[src/rtl/cordic_ctrl_pkg.sv]
// Shared types and default sizing for the CORDIC issue controller.
// The controller FSM states and the per-operation tag that travels alongside the CORDIC pipeline.
package cordic_ctrl_pkg;

    localparam int DEF_THETA_W    = 48;
    localparam int DEF_FIFO_DEPTH = 8;
    localparam int DEF_CORDIC_LAT = 16;
    localparam int DEF_CREDITS    = 4;

    typedef enum logic [1:0] {
        IDLE  = 2'd0,
        ISSUE = 2'd1,
        DRAIN = 2'd2,
        FLUSH = 2'd3
    } ctrl_state_t;

    typedef struct packed {
        logic       valid;
        logic [7:0] idx;
        logic       last;
    } tag_t;

endpackage : cordic_ctrl_pkg

[src/rtl/sync_fifo.sv]
// Single-clock FIFO with a first-word-fall-through read port and a synchronous clear.
// A push is accepted while the FIFO is full if a pop happens in the same cycle.
module sync_fifo #(
    parameter int WIDTH = 48,
    parameter int DEPTH = 8
) (
    input  logic             i_clk,
    input  logic             i_rst_n,
    input  logic             i_clr,
    input  logic             i_push,
    input  logic             i_pop,
    input  logic [WIDTH-1:0] i_data,
    output logic [WIDTH-1:0] o_data,
    output logic             o_full,
    output logic             o_empty
);

    localparam int AW = $clog2(DEPTH);

    // Pointers carry one extra wrap bit so that full and empty can be told apart.
    logic [AW:0]      r_wr_ptr;
    logic [AW:0]      r_rd_ptr;
    logic [WIDTH-1:0] r_mem [DEPTH];
    logic             w_do_push;
    logic             w_do_pop;

    assign o_empty   = (r_wr_ptr == r_rd_ptr);
    assign o_full    = (r_wr_ptr[AW] != r_rd_ptr[AW]) &&
                       (r_wr_ptr[AW-1:0] == r_rd_ptr[AW-1:0]);
    assign w_do_pop  = i_pop && !o_empty && !i_clr;
    assign w_do_push = i_push && (!o_full || w_do_pop) && !i_clr;
    assign o_data    = r_mem[r_rd_ptr[AW-1:0]];

    // NOTE: sequential state uses non-blocking assignments so every register samples pre-edge values.
    always_ff @(posedge i_clk or negedge i_rst_n) begin
        if (!i_rst_n) begin
            r_wr_ptr <= '0;
            r_rd_ptr <= '0;
        end else if (i_clr) begin
            r_wr_ptr <= '0;
            r_rd_ptr <= '0;
        end else begin
            if (w_do_push) r_wr_ptr <= r_wr_ptr + 1'b1;
            if (w_do_pop)  r_rd_ptr <= r_rd_ptr + 1'b1;
        end
    end

    // NOTE: storage has no reset; the pointers alone decide which entries are meaningful.
    always_ff @(posedge i_clk) begin
        if (w_do_push) r_mem[r_wr_ptr[AW-1:0]] <= i_data;
    end

endmodule : sync_fifo

[src/rtl/cordic_issue_ctrl.sv]
// Buffers theta words, issues them to the CORDIC under downstream credit control, and
// shadows the CORDIC pipeline with a tag shift register so each result leaves with its burst index.
module cordic_issue_ctrl
    import cordic_ctrl_pkg::*;
#(
    parameter int THETA_W    = DEF_THETA_W,
    parameter int FIFO_DEPTH = DEF_FIFO_DEPTH,
    parameter int CORDIC_LAT = DEF_CORDIC_LAT,
    parameter int CREDITS    = DEF_CREDITS
) (
    input  logic               i_clk,
    input  logic               i_rst_n,
    input  logic               i_burst_load,
    input  logic [7:0]         i_burst_len,
    input  logic               i_theta_valid,
    input  logic [THETA_W-1:0] i_theta,
    input  logic               i_flush,
    input  logic               i_pipeline_en,
    input  logic               i_credit_ret,
    output logic               o_cordic_start,
    output logic [THETA_W-1:0] o_cordic_theta,
    output logic               o_res_valid,
    output logic [7:0]         o_res_idx,
    output logic               o_res_last,
    output logic               o_busy,
    output logic               o_ovf_err,
    output logic               o_seq_err
);

    localparam logic [3:0] CREDITS_MAX = 4'(CREDITS);

    ctrl_state_t        r_state;
    ctrl_state_t        w_state_nxt;
    logic [3:0]         r_credits;
    logic [7:0]         r_remaining;
    logic [7:0]         r_idx;
    tag_t               r_start_tag;
    logic [THETA_W-1:0] r_theta;
    tag_t               r_tag_pipe [CORDIC_LAT];
    logic               r_ovf_err;
    logic               r_seq_err;

    logic               w_fifo_full;
    logic               w_fifo_empty;
    logic [THETA_W-1:0] w_fifo_data;
    logic               w_push;
    logic               w_issue;
    logic               w_drop;
    logic               w_load_ok;
    logic               w_seq_err;
    logic               w_pipe_busy;
    tag_t               w_new_tag;
    tag_t               w_res_tag;
    logic               w_res_valid;

    // Flush beats a same-cycle theta write; that word is discarded without an overflow report.
    assign w_push    = i_theta_valid && !i_flush;
    assign w_issue   = !w_fifo_empty && (r_credits != 4'd0) && i_pipeline_en &&
                       !i_flush && (r_state != FLUSH);
    assign w_drop    = w_push && w_fifo_full && !w_issue;
    assign w_load_ok = i_burst_load && (i_burst_len != 8'd0) && !i_flush;

    sync_fifo #(
        .WIDTH (THETA_W),
        .DEPTH (FIFO_DEPTH)
    ) u_theta_fifo (
        .i_clk   (i_clk),
        .i_rst_n (i_rst_n),
        .i_clr   (i_flush),
        .i_push  (w_push),
        .i_pop   (w_issue),
        .i_data  (i_theta),
        .o_data  (w_fifo_data),
        .o_full  (w_fifo_full),
        .o_empty (w_fifo_empty)
    );

    // NOTE: every always_comb output gets a default first so no path can infer a latch.
    always_comb begin
        w_new_tag       = '0;
        w_new_tag.valid = 1'b1;
        w_new_tag.idx   = r_idx;
        w_new_tag.last  = (r_remaining <= 8'd1);
    end

    assign w_seq_err = !i_flush && (
                           (i_burst_load && (i_burst_len == 8'd0)) ||
                           (w_load_ok && (r_remaining != 8'd0)) ||
                           (i_credit_ret && !w_issue && (r_credits == CREDITS_MAX)) ||
                           (w_issue && (r_remaining == 8'd0)));

    // The issue register holds through a stall so the CORDIC accepts the operation on the next enabled cycle.
    always_ff @(posedge i_clk or negedge i_rst_n) begin
        if (!i_rst_n) begin
            r_start_tag <= '0;
            r_theta     <= '0;
        end else if (i_flush) begin
            r_start_tag <= '0;
            r_theta     <= '0;
        end else if (i_pipeline_en) begin
            r_start_tag <= w_issue ? w_new_tag : '0;
            r_theta     <= w_issue ? w_fifo_data : '0;
        end
    end

    always_ff @(posedge i_clk or negedge i_rst_n) begin
        if (!i_rst_n) begin
            for (int k = 0; k < CORDIC_LAT; k++) r_tag_pipe[k] <= '0;
        end else if (i_flush) begin
            for (int k = 0; k < CORDIC_LAT; k++) r_tag_pipe[k] <= '0;
        end else if (i_pipeline_en) begin
            r_tag_pipe[0] <= r_start_tag;
            for (int k = 1; k < CORDIC_LAT; k++) r_tag_pipe[k] <= r_tag_pipe[k-1];
        end
    end

    always_ff @(posedge i_clk or negedge i_rst_n) begin
        if (!i_rst_n) begin
            r_credits <= CREDITS_MAX;
        end else if (i_flush) begin
            r_credits <= CREDITS_MAX;
        end else if (w_issue && !i_credit_ret) begin
            r_credits <= r_credits - 4'd1;
        end else if (!w_issue && i_credit_ret && (r_credits != CREDITS_MAX)) begin
            r_credits <= r_credits + 4'd1;
        end
    end

    // A burst load takes priority over the index/remaining update of a same-cycle issue.
    always_ff @(posedge i_clk or negedge i_rst_n) begin
        if (!i_rst_n) begin
            r_remaining <= '0;
            r_idx       <= '0;
        end else if (i_flush) begin
            r_remaining <= '0;
            r_idx       <= '0;
        end else if (w_load_ok) begin
            r_remaining <= i_burst_len;
            r_idx       <= '0;
        end else if (w_issue) begin
            r_idx <= r_idx + 8'd1;
            if (r_remaining != 8'd0) r_remaining <= r_remaining - 8'd1;
        end
    end

    always_ff @(posedge i_clk or negedge i_rst_n) begin
        if (!i_rst_n) begin
            r_ovf_err <= 1'b0;
            r_seq_err <= 1'b0;
        end else begin
            r_ovf_err <= w_drop;
            r_seq_err <= w_seq_err;
        end
    end

    always_comb begin
        w_pipe_busy = r_start_tag.valid;
        for (int k = 0; k < CORDIC_LAT; k++) w_pipe_busy = w_pipe_busy | r_tag_pipe[k].valid;
    end

    always_comb begin
        w_state_nxt = r_state;
        if (i_flush) begin
            w_state_nxt = FLUSH;
        end else begin
            case (r_state)
                IDLE:    if (w_load_ok) w_state_nxt = ISSUE;
                ISSUE:   if (w_issue && (r_remaining == 8'd1) && !w_load_ok) w_state_nxt = DRAIN;
                DRAIN: begin
                    if (w_load_ok)                        w_state_nxt = ISSUE;
                    else if (!w_pipe_busy && w_fifo_empty) w_state_nxt = IDLE;
                end
                FLUSH:   w_state_nxt = IDLE;
                default: w_state_nxt = IDLE;
            endcase
        end
    end

    always_ff @(posedge i_clk or negedge i_rst_n) begin
        if (!i_rst_n) r_state <= IDLE;
        else          r_state <= w_state_nxt;
    end

    // The final stage only counts as a result on an enabled cycle, so a stalled tag is reported once.
    assign w_res_tag   = r_tag_pipe[CORDIC_LAT-1];
    assign w_res_valid = w_res_tag.valid && i_pipeline_en && !i_flush && (r_state != FLUSH);

    assign o_cordic_start = r_start_tag.valid && !i_flush;
    assign o_cordic_theta = i_flush ? '0 : r_theta;
    assign o_res_valid    = w_res_valid;
    assign o_res_idx      = w_res_valid ? w_res_tag.idx : 8'd0;
    assign o_res_last     = w_res_valid && w_res_tag.last;
    assign o_busy         = (r_state != IDLE);
    assign o_ovf_err      = r_ovf_err;
    assign o_seq_err      = r_seq_err;

endmodule : cordic_issue_ctrl

[config.mk]
export PLATFORM = ihp-sg13g2
export DESIGN_NAME = cordic_issue_ctrl
export DESIGN_NICKNAME = d
export VERILOG_FILES = /design/src/rtl/cordic_ctrl_pkg.sv /design/src/rtl/sync_fifo.sv /design/src/rtl/cordic_issue_ctrl.sv
export SDC_FILE = /design/constraint.sdc
export NUM_CORES = 1
export LEC_CHECK = 0
export BUFFER_PORTS_ARGS = -buffer_cell sg13g2_buf_2
export CORE_MARGIN = 25
export CORE_UTILIZATION = 55
export CTS_BUF_LIST = sg13g2_buf_8
export CTS_CLUSTER_SIZE = 8
export DETAILED_ROUTE_END_ITERATION = 12
export GPL_TIMING_DRIVEN = 1
export PLACE_DENSITY = 0.8
export RECOVER_POWER = 25
export REMOVE_ABC_BUFFERS = 1
export SYNTH_ARGS = -nofsm -noshare
export SYNTH_HDL_FRONTEND = slang
export SYNTH_HIERARCHICAL = 1
export SYNTH_SLANG_ARGS = --single-unit
[constraint.sdc]
create_clock -name i_clk -period 2.45 [get_ports i_clk]
set_input_delay 0.1225 -clock i_clk [delete_from_list [all_inputs] [get_ports i_clk]]
set_output_delay 0.1225 -clock i_clk [all_outputs]
set_load 0.02 [all_outputs]
==> metrics.txt, run 1 <==
total leakage power=2590 nW; CP Data Arrival Time=2.53 ns; total routing resource utilization after global routing=0.0880; result of the run=finished with violations; I/O pin count=125; Starting DRT DRC Count=884; final standard cell count with taps included and fillers excluded=2986; clock buffers created by TritonCTS=97; list of cells traversed by the critical path=xnor2_1, nand3b_1, nor2_1, nor3_2, nand2_2, inv_8, nor2b_1, nand4_1, and4_1, buf_8, buf_1, mux2_1; number of remaining DRC errors=0; type of the setup path with the least slack=reg -> reg; clk slew on worst S/H paths=0.03 ns; largest net degree at the start of global routing=17; Total Neg Setup Slack=0 ns; clock skew after layout=around 0.018 ns; hold_buf cts=59; crit path launch type=register; global placement routability congestion=between 0.4 and 0.5; relative slew slack=0.824; post-synth top area share=0.585; number of rows created at floorplan=between 80 and 90; average wire length per cell after detail routing=29.8 microns; FF+latch count, synth=634; violated checks=max-fanout violations; Finished Core Util=0.629; first-pass GRT wire length=140000 microns; n_diodes=0; number of synthesis warnings=4; top cell type by total area after synthesis=dfrbpq_1; switch share=0.156; Total Die Area=130000 sq um; dpl cell area=56500 sq um; slew at the pin with the worst max-slew slack=roughly 0.44 ns; Final Cycle Share=0.928; pins over their fanout limit=1; Resized cells post-CTS=0; Congestion Overflow GR=0; clk sink count=634; hold-critical path depth=5; area added between synthesis and finish=12.5%; initial antenna violation count=0; unrepaired setup endpoints after global routing=no; Mapped Cells=2261; Vias=18.5k; final hold violations=0; count of nets after finishing=3049; IR drop worst, VDD=4.36 mV; net switching power of the design=roughly 0.0035 W; number of detailed-routing iterations run before antenna repair=5; cell area after layout=roughly 60000 sq um; P_int=0.0191 W; leading cell type in the layout, fill and taps excluded=dfrbpq_1; f_max=0.440 GHz; Bufs and invs on worst path=3; number of well-tap cells placed=0; Largest delay share family, worst path=simple AND/OR/NAND/NOR gates; Reg2Reg Depth=12; via count of the first global-routing pass=19.9k; largest cells by area after synthesis=dfrbpq_1 (58%), mux2_1 (14%), mux4_1 (6.9%); Clock Path Buffers=3; max-capacitance violation count=0; clock period minus worst slack=2.27 ns; Die Span Y=approximately 360 microns; CTS tree=built; Die Span X=approximately 360 microns; top library cells by usage in the layout, fill and taps aside=dfrbpq_1 (634), mux2_1 (420), tiehi (384); via-per-instance ratio=6.18; portion of total power attributed to sequential cells=0.681; proportion of power drawn by combinational gates=0.079; CTS Root Buffer Type=buf_8; PwrDens=378 nW/um^2; input/output buffers=124; final max-slew violation count=0; Filler Cell Count=4294; area of the mapped netlist=approximately 53000 sq um; crit path max-delay cell type=and4_1; number of placed instances with taps included=roughly 2.8k; Critical Path Max Stage Delay=0.33 ns; core area=between 90000 and 100000 sq um; worst hold slack across all endpoints=0.0808 ns; number of H-tree branching levels=4; endpoints failing setup=0; dominant register cell in the synthesized netlist=dfrbpq_1; cell depth of the worst setup path=12; number of setup buffers added after CTS=0; Synth cell types=37; share of total power in the clock network=0.240; mean instance size in the synthesized netlist=23.5 sq um; kind of end point of the critical path=register; count of nets left with antenna violations after detail routing=0; share of post-route cells with drive strength above 1=0.0884; required arrival time at the worst endpoint=around 2.7 ns; clock latency on the worst-skew pair=between 0.3 and 0.4 ns; HP Class=in -> reg; sequential share of the synthesized area=0.585; crit-path max FO=8; estimated wirelength of the detail-placed design=66100 microns; wire length after detailed routing=89000 microns; initial standard-cell utilization of the core=0.560
[final cells by class]
type,count,area (sq um),area share
Inverter,74,415,0.00695
Timing Repair Buffer,460,4250,0.0711
Tie cell,384,2790,0.0466
Multi-Input combinational cell,1335,18900,0.317
Sequential cell,634,31100,0.520
Clock inverter,2,18.1,0.000304
Clock buffer,97,2290,0.0383
[path summary, 6_finish.rpt]
path,slack [ns],endpoint,start
setup / recovery,0.18,u_theta_fifo/r_mem[2][20],u_theta_fifo/r_wr_ptr[2]
min in group asynchronous,0.43,r_tag_pipe[29],i_rst_n
setup reg to reg,0.18,u_theta_fifo/r_mem[2][20],u_theta_fifo/r_wr_ptr[2]
hold / removal,0.08,r_remaining[3],i_burst_len[3]
hold reg to reg,0.29,r_tag_pipe[82],r_tag_pipe[92]
max in group asynchronous,1.01,r_tag_pipe[92],i_rst_n
[cell families after synthesis]
group / count (synthesis) / synth area share
AOI/OAI and AO/OA: 271 / 0.0485
xor gates and xnor gates: 16 / 0.00437
buffers and inverters: 291 / 0.0589
DFF: 634 / 0.585
muxes: 536 / 0.220
other: 1 / 0.000137
and+or+nand+nor: 512 / 0.0837
[synthesized netlist by cell type, drive strengths merged, types with 9 or more instances]
library cell / count
dfrbpq: 634
mux2: 440
buf: 217
a21oi: 185
nand2: 178
nand2b: 167
mux4: 96
inv: 74
a22oi: 58
nor2b: 56
o21ai: 25
nor2: 24
nor4: 15
and2: 13
nand3: 13
nor3: 10
nand4: 9
xor2: 9
[metrics by stage]
| step | worst slack, ns | power [W] |
|---|---|---|
| 6_report | 0.176 | 0.0226 |
| 5_1_grt | 0.0724 | 0.0232 |
| 4_1_cts | 0.206 | 0.0226 |
| 3_5_place_dp | 0.215 | 0.0172 |
| 3_3_place_gp | 0.295 | 0.0171 |
| 2_1_floorplan | -3.89 | 0.0167 |
[sequential cells by signal, indices dropped and copies added, names as in the netlist, 2 cells and up]
signal	flops
r_tag_pipe	160
u_theta_fifo/r_wr_ptr	4
r_remaining	8
u_theta_fifo/r_mem	384
r_start_tag	10
r_idx	8
u_theta_fifo/r_rd_ptr	4
r_credits	4
r_theta	48
r_state	2
[power by group through the flow]
| stage | clock [W] | sequential [W] | combinational (W) |
|---|---|---|---|
| CTS | 0.00547 | 0.0154 | 0.00178 |
| global route | 0.00582 | 0.0154 | 0.00194 |
| detailed placement | 0 | 0.0155 | 0.00170 |
| finish | 0.00541 | 0.0154 | 0.00179 |
| floorplan | 0 | 0.0154 | 0.00126 |
| global placement | 0 | 0.0155 | 0.00166 |
[worst reg2reg max path, stage delays in order, from the launching register on]
cell and delay [ns]:
dfrbpq_1 0.28, xnor2_1 0.18, nand3b_1 0.14, nor2_1 0.14, nor3_2 0.08, nand2_2 0.07, inv_8 0.04, nor2b_1 0.08
nand4_1 0.29, and4_1 0.33, buf_8 0.16, buf_1 0.19, mux2_1 0.18
[metal layers]
layer,track usage,wire length [microns],vias to the layer above,share of wire
Metal3,0.148,41400,241,0.46
Metal1,-,-,9557,-
Metal2,0.210,46400,8656,0.52
Metal5,0,0,-,0
Metal4,0.000192,1270,0,0.014
No activity file was read; power rests on OpenSTA's default activity.
==> run 2, diff against run 1 <==
--- a/config.mk
+++ b/config.mk
@@ -5,6 +5,7 @@
 export SDC_FILE = /design/constraint.sdc
 export NUM_CORES = 1
 export LEC_CHECK = 0
+export ABC_AREA = 1
 export BUFFER_PORTS_ARGS = -buffer_cell sg13g2_buf_2
 export CORE_MARGIN = 25
 export CORE_UTILIZATION = 55
==> constraint.sdc (replaced) <==
create_clock -name i_clk -period 2.27 [get_ports i_clk]
set_input_delay 0.1135 -clock i_clk [delete_from_list [all_inputs] [get_ports i_clk]]
set_output_delay 0.1135 -clock i_clk [all_outputs]
set_load 0.02 [all_outputs]
==> run 2 against run 1 <==
The run still ends with max-fanout violations unresolved. Global-route usage grew 1.4 points. Die area rose by 3.9%. Wire length increased by 21%. Sequential power is 5% higher. Synthesized cell count is 57% higher. Total power is 7.0% higher. Via count is 37% higher. Largest cell class unchanged.
==> metrics.txt, run 2 <==
result of the run=finished with violations; endpoints failing setup=0 (unchanged); clock period minus worst slack=2.10 ns (-0.174 ns); CTS Root Buffer Type=buf_8; Die Span Y=368 microns (+1.9%); average wire length per cell after detail routing=24.8 microns (-17%); number of synthesis warnings=4 (unchanged); IR drop worst, VDD=7.06 mV (+62%); CTS tree=built; wire length the detailed router placed on Metal2=56200 microns (+21%); final critical-path setup slack=0.170 ns (-0.00607 ns); area of the mapped netlist=55500 sq um (+4.5%); Clock Path Buffers=3 (unchanged); core area=99500 sq um (+4.8%); count of nets after finishing=4404 (+44%); first-pass GRT wire length=169000 microns (+21%); number of well-tap cells placed=0 (unchanged); wire length after detailed routing=107000 microns (+21%); final hold violations=0 (unchanged); post-synth top area share=0.559 (-0.0254); CP most frequent cell=nand2_1; dominant register cell in the synthesized netlist=dfrbpq_1; terminus of the critical flop-to-flop path=u_theta_fifo/r_mem[0][38]; Vias=25.2k (+37%); HP Class=in -> reg; number of remaining DRC errors=0 (unchanged); I/O pin count=125 (unchanged); Metal3 wire length=46400 microns (+12%); required arrival time at the worst endpoint=2.52 ns (-0.19 ns); Total Neg Setup Slack=0 ns (unchanged); n_diodes=0 (unchanged); pins over their fanout limit=1 (unchanged); count of nets left with antenna violations after detail routing=0 (unchanged); initial antenna violation count=0 (unchanged); number of H-tree branching levels=4 (unchanged); total routing resource utilization after global routing=0.102 (+0.0139); f_max=0.476 GHz (+8.3%); largest net degree at the start of global routing=17 (unchanged); crit path launch type=register; clock skew after layout=0.0141 ns (-0.00414 ns); Mapped Cells=3547 (+57%); type of the setup path with the least slack=reg -> reg; most instantiated cells after synthesis=nand2_1 (817), dfrbpq_1 (634), o21ai_1 (574); via count of the first global-routing pass=25.4k (+28%); input/output buffers=124 (unchanged); clock latency on the worst-skew pair=0.38 ns (about the same); launching element of the worst setup path=u_theta_fifo/r_wr_ptr[1]; CP Data Arrival Time=2.35 ns (-0.18 ns); Total Die Area=135000 sq um (+3.9%); top library cells by usage in the layout, fill and taps aside=nand2_1 (816), dfrbpq_1 (634), o21ai_1 (574); via-per-instance ratio=5.81 (-6.0%); violated checks=max-fanout violations; Synth cell types=35 (-5.4%); FF+latch count, synth=634 (unchanged); Largest register FFs=384 (unchanged); PwrDens=386 nW/um^2 (+2.2%); Reg2Reg Depth=21 (+9); share of post-route cells with drive strength above 1=0.0712 (-0.0172); sum of internal, switching and leakage power=0.0242 W (+7.0%); area added between synthesis and finish=12.7%; total leakage power=2630 nW (+1.4%); leading cell type in the layout, fill and taps excluded=nand2_1; sequential share of the synthesized area=0.559 (-0.0254); FF-to-FF Start=u_theta_fifo/r_wr_ptr[1]; number of detailed-routing iterations run before antenna repair=4 (-1); Filler Cell Count=5049 (+18%); Final Cycle Share=0.925 (-0.00301); slew at the pin with the worst max-slew slack=0.401 ns (-0.0404 ns); clk sink count=634 (unchanged); relative slew slack=0.840 (+0.0161); Critical Path Max Stage Delay=0.23 ns (-0.10 ns); largest cells by area after synthesis=dfrbpq_1 (56%), nand2_1 (11%), o21ai_1 (9.4%); crit path max-delay cell type=dfrbpq_1; max-capacitance violation count=0 (unchanged); length of routed Metal4 wiring=4780 microns (+280%); list of cells traversed by the critical path=xnor2_1, nand2_1, nor2b_2, nand2_1, inv_1, inv_1, nand2_1, nor2_2, nand2_2, inv_8, inv_1, nand3_1, buf_4, buf_8, nand2_2, nor2_2, buf_1, buf_2, buf_1, nand2_1, o21ai_1; clock buffers created by TritonCTS=97 (unchanged); mean instance size in the synthesized netlist=15.7 sq um (-33%); number of rows created at floorplan=83 (+2.5%); clk slew on worst S/H paths=0.03 ns (about the same); worst setup slack after placement=-0.0532 ns (-0.268 ns); final max-slew violation count=0 (unchanged); Starting DRT DRC Count=1431 (+62%); most numerous cell in the Yosys netlist=nand2_1; top cell type by total area after synthesis=dfrbpq_1; Finished Core Util=0.629 (-0.000758); estimated wirelength of the detail-placed design=80000 microns (+21%); Critical path destination=u_theta_fifo/r_mem[0][38]; Die Span X=368 microns (+1.9%); Congestion Overflow GR=0 (unchanged); kind of end point of the critical path=register; global placement routability congestion=0.477 (-3.3%); initial standard-cell utilization of the core=0.558 (-0.00167); worst reg-to-reg setup slack=0.17 ns (about the same); crit-path max FO=8 (unchanged)
-- run 2: how the worst min path moves through the flow --
stage,start,endpoint,slack [ns],depth (start not counted)
after floorplan,i_flush,o_seq_err,0.17,1
after global placement,r_idx[7],r_idx[7],0.28,1
after detailed placement,r_idx[7],r_idx[7],0.28,1
after CTS,i_burst_load,o_seq_err,0.007,3
after global routing,i_credit_ret,o_seq_err,0.05,5
final,i_theta_valid,o_ovf_err,0.09,3
-- run 2: per-stage QoR --
step	hold WS (ns)	instances	instance area, sq um
2_1_floorplan	0.169	3623	54800
3_3_place_gp	0.275	4174	59200
3_5_place_dp	0.279	4176	59200
4_1_cts	0.00714	4331	62400
5_1_grt	0.0485	4340	62600
6_report	0.0881	4340	62600
-- run 2: layout make-up --
type                       count  area [sq um]  share of cell area
clock inverter                 1          18.1            0.000290
sequential                   634         31100               0.496
tie                          384          2790              0.0445
timing repair buffer         619          5480              0.0875
clock buffer                  97          2290              0.0366
inverter                     393          2170              0.0347
multi-input combinational   2212         18800               0.300
-- run 2: repair_timing --
action / CTS / global route
setup endpoints to repair: 21 / 245
hold endpoints to repair: 392 / 1
pin swaps: 0 / 2
setup buffers: 1 / 8
gates resized for setup: 1 / 19
gates cloned: 0 / 0
hold buffers: 56 / 1
-- run 2: critical path: cells and delay by family, from the launching register on --
| kind | cells | cell delay [ns] |
|---|---|---|
| simple gates | 10 | 0.75 |
| flops | 1 | 0.23 |
| xor+xnor | 1 | 0.14 |
| compound gates | 1 | 0.05 |
| buf+inv | 9 | 0.79 |
-- run 2: cells by family after synthesis --
kind of cell / count (synthesis) / synth area share
DFF: 634 / 0.559
xor gates and xnor gates: 6 / 0.00157
muxes: 1 / 0.000327
AOI/OAI and AO/OA: 814 / 0.134
other: 1 / 0.000131
and+or+nand+nor: 1391 / 0.202
buffers and inverters: 700 / 0.103
-- run 2: power by group --
group	switching, W	internal, W	total (W)
clock	0.00272	0.00315	0.00588
combinational	0.00127	0.000763	0.00203
sequential	0.000208	0.0160	0.0162
-- run 2: per-layer routing --
metal   track usage  vias up  part of all wire
Metal5            0        -           0.00014
Metal4      0.00339        4             0.044
Metal3        0.160      670              0.43
Metal2        0.254    11400              0.52
Metal1            -    13100                 -
==> run 3, diff against run 2 <==
--- a/config.mk
+++ b/config.mk
@@ -12,10 +12,9 @@
 export CTS_BUF_LIST = sg13g2_buf_8
 export CTS_CLUSTER_SIZE = 8
 export DETAILED_ROUTE_END_ITERATION = 12
-export GPL_TIMING_DRIVEN = 1
 export PLACE_DENSITY = 0.8
-export RECOVER_POWER = 25
 export REMOVE_ABC_BUFFERS = 1
+export SLEW_MARGIN = 30
 export SYNTH_ARGS = -nofsm -noshare
 export SYNTH_HDL_FRONTEND = slang
 export SYNTH_HIERARCHICAL = 1
==> run 3 against run 2 <==
The flow still finishes with violations (max-fanout violations). Final cell count stayed put. Sequential share of layout area barely moved. Die area stayed put. Largest cell class unchanged. Largest power group unchanged.
==> metrics.txt, run 3 (same netlist as run 2, synthesis figures left out) <==
result of the run=finished with violations; violated checks=max-fanout violations; initial standard-cell utilization of the core=0.558 (unchanged); CP Data Arrival Time=2.35 ns (about the same); CTS tree=built; Critical path destination=u_theta_fifo/r_mem[7][10]; clock buffers created by TritonCTS=97 (unchanged); Congestion Overflow GR=0 (unchanged); Total Neg Setup Slack=0 ns (unchanged); relative slew slack=0.840 (about the same); clk sink count=634 (unchanged); slew at the pin with the worst max-slew slack=0.401 ns (+0.000647 ns); Filler Cell Count=5043 (-0.12%); count of nets left with antenna violations after detail routing=0 (unchanged); number of well-tap cells placed=0 (unchanged); kind of end point of the critical path=register; Total Die Area=135000 sq um (unchanged); area added between synthesis and finish=12.7% (about the same); initial antenna violation count=0 (unchanged); largest net degree at the start of global routing=17 (unchanged); average wire length per cell after detail routing=24.7 microns (about the same); top library cells by usage in the layout, fill and taps aside=nand2_1 (816), dfrbpq_1 (634), o21ai_1 (574); first-pass GRT wire length=169000 microns (unchanged); highest metal layer used by the detailed router=Metal5; IR drop worst, VDD=7.05 mV (about the same); estimated wirelength of the detail-placed design=80000 microns (unchanged); leading cell type in the layout, fill and taps excluded=nand2_1; CTS Root Buffer Type=buf_8; crit-path max FO=8 (unchanged); number of H-tree branching levels=4 (unchanged); launching element of the worst setup path=u_theta_fifo/r_rd_ptr[1]; endpoints failing setup=0 (unchanged); clock period minus worst slack=2.10 ns (+0.00330 ns); Starting DRT DRC Count=1417 (-0.98%); clock latency on the worst-skew pair=0.38 ns (about the same); final max-slew violation count=0 (unchanged); final hold violations=0 (unchanged); Largest register FFs=384 (unchanged); share of post-route cells with drive strength above 1=0.0726 (+0.00138); number of remaining DRC errors=0 (unchanged); final critical-path setup slack=0.166 ns (-0.00330 ns); worst setup slack after placement=-0.0532 ns (unchanged); dpl cell area=59200 sq um (unchanged); type of the setup path with the least slack=reg -> reg; number of detailed-routing iterations run before antenna repair=5 (+1); Bufs and invs on worst path=9 (unchanged); Die Span Y=368 microns (unchanged); Final Cycle Share=0.927 (+0.00145); via-per-instance ratio=5.79 (-0.33%); f_max=0.475 GHz (-0.16%); hold wc startpoint=i_flush; wire length after detailed routing=107000 microns (about the same); n_diodes=0 (unchanged); via count of the first global-routing pass=25.4k (unchanged); clk slew on worst S/H paths=0.03 ns (about the same); CP most frequent cell=nand2_1; Metal3 wire length=46500 microns (+0.19%); max-capacitance violation count=0 (unchanged); count of nets after finishing=4404 (unchanged); length of routed Metal4 wiring=4740 microns (-0.75%); Largest delay share family, worst path=buffers and inverters; PwrDens=386 nW/um^2 (about the same); HP Class=in -> reg; cell area after layout=62600 sq um (about the same); Die Span X=368 microns (unchanged); input/output buffers=124 (unchanged); list of cells traversed by the critical path=xnor2_1, nand2_1, nor2b_2, nand2_1, inv_1, inv_1, nand2_1, nor2_2, nand2_2, inv_8, inv_1, nand3_1, buf_4, buf_8, nand3_1, buf_8, buf_2, buf_1, nand2_1, o21ai_1; terminus of the critical flop-to-flop path=u_theta_fifo/r_mem[7][10]; clock skew after layout=0.0145 ns (+0.000369 ns); Vias=25.1k (-0.33%); Critical Path Max Stage Delay=0.26 ns (+0.03 ns); I/O pin count=125 (unchanged); Reg2Reg Depth=20 (-4.8%); wire length the detailed router placed on Metal2=56100 microns (-0.13%); FF-to-FF Start=u_theta_fifo/r_rd_ptr[1]; total leakage power=2630 nW (about the same); total routing resource utilization after global routing=0.102 (unchanged); worst reg-to-reg setup slack=0.17 ns (about the same); crit path max-delay cell type=dfrbpq_1; required arrival time at the worst endpoint=2.52 ns (about the same); core area=99500 sq um (unchanged); global placement routability congestion=0.477 (unchanged); number of rows created at floorplan=83 (unchanged); cell depth of the worst setup path=20 (-4.8%); crit path launch type=register; pins over their fanout limit=1 (unchanged); Clock Path Buffers=3 (unchanged)
-- run 3: cell count changes in the layout (fill, tap and decap cells not counted) --
cell / before / now
buf_1: 380 / 374
buf_2: 167 / 173
-- run 3: worst register-to-register path: cells and delay by family (launching register included) --
kind,cells,stage delay (ns)
AOI/OAI and AO/OA,1,0.05
xor gates and xnor gates,1,0.14
buffers and inverters,9,0.87
DFF,1,0.26
and+or+nand+nor,9,0.67
-- run 3: metal layers --
layer   vias up  GRT usage
Metal1    13100          -
Metal2    11400      0.254
Metal3      634      0.160
Metal4        6    0.00339
Metal5        -          0
-- run 3: how the worst min path moves through the flow --
stage,to,slack (ns),depth (start not counted)
after floorplan,o_seq_err,0.17,1
after global placement,r_idx[7],0.28,1
after detailed placement,r_idx[7],0.28,1
after CTS,o_seq_err,0.007,3
after global routing,u_theta_fifo/r_wr_ptr[3],0.01,4
final,u_theta_fifo/r_wr_ptr[3],0.06,4
-- run 3: area by class of cell --
class,instances,area [sq um],area share
Sequential cell,634,31100,0.496
Clock buffer,97,2290,0.0366
Inverter,393,2170,0.0347
Clock inverter,1,18.1,0.000290
Timing Repair Buffer,619,5490,0.0877
Multi-Input combinational cell,2212,18800,0.300
Tie cell,384,2790,0.0445
-- run 3: power by group --
| group | internal, W | total (W) | switching, W |
|---|---|---|---|
| clock network | 0.00315 | 0.00587 | 0.00272 |
| registers | 0.0160 | 0.0163 | 0.000209 |
| logic | 0.000764 | 0.00204 | 0.00127 |
-- run 3: repair_timing --
action,in CTS,in global routing
setup endpoints to repair,21,245
pin swaps,0,2
setup buffers,1,8
endpoints found under the hold margin,392,1
gates resized for setup,1,19
hold buffers,56,1
-- run 3: stage by stage --
step	total power (W)	utilization	hold WS (ns)	cells
finish	0.0242	0.629	0.0595	4340
global route	0.0249	0.629	0.00973	4340
CTS	0.0242	0.627	0.00714	4331
detailed placement	0.0183	0.595	0.279	4176
global placement	0.0183	0.594	0.275	4174
floorplan	0.0176	-	0.169	3623
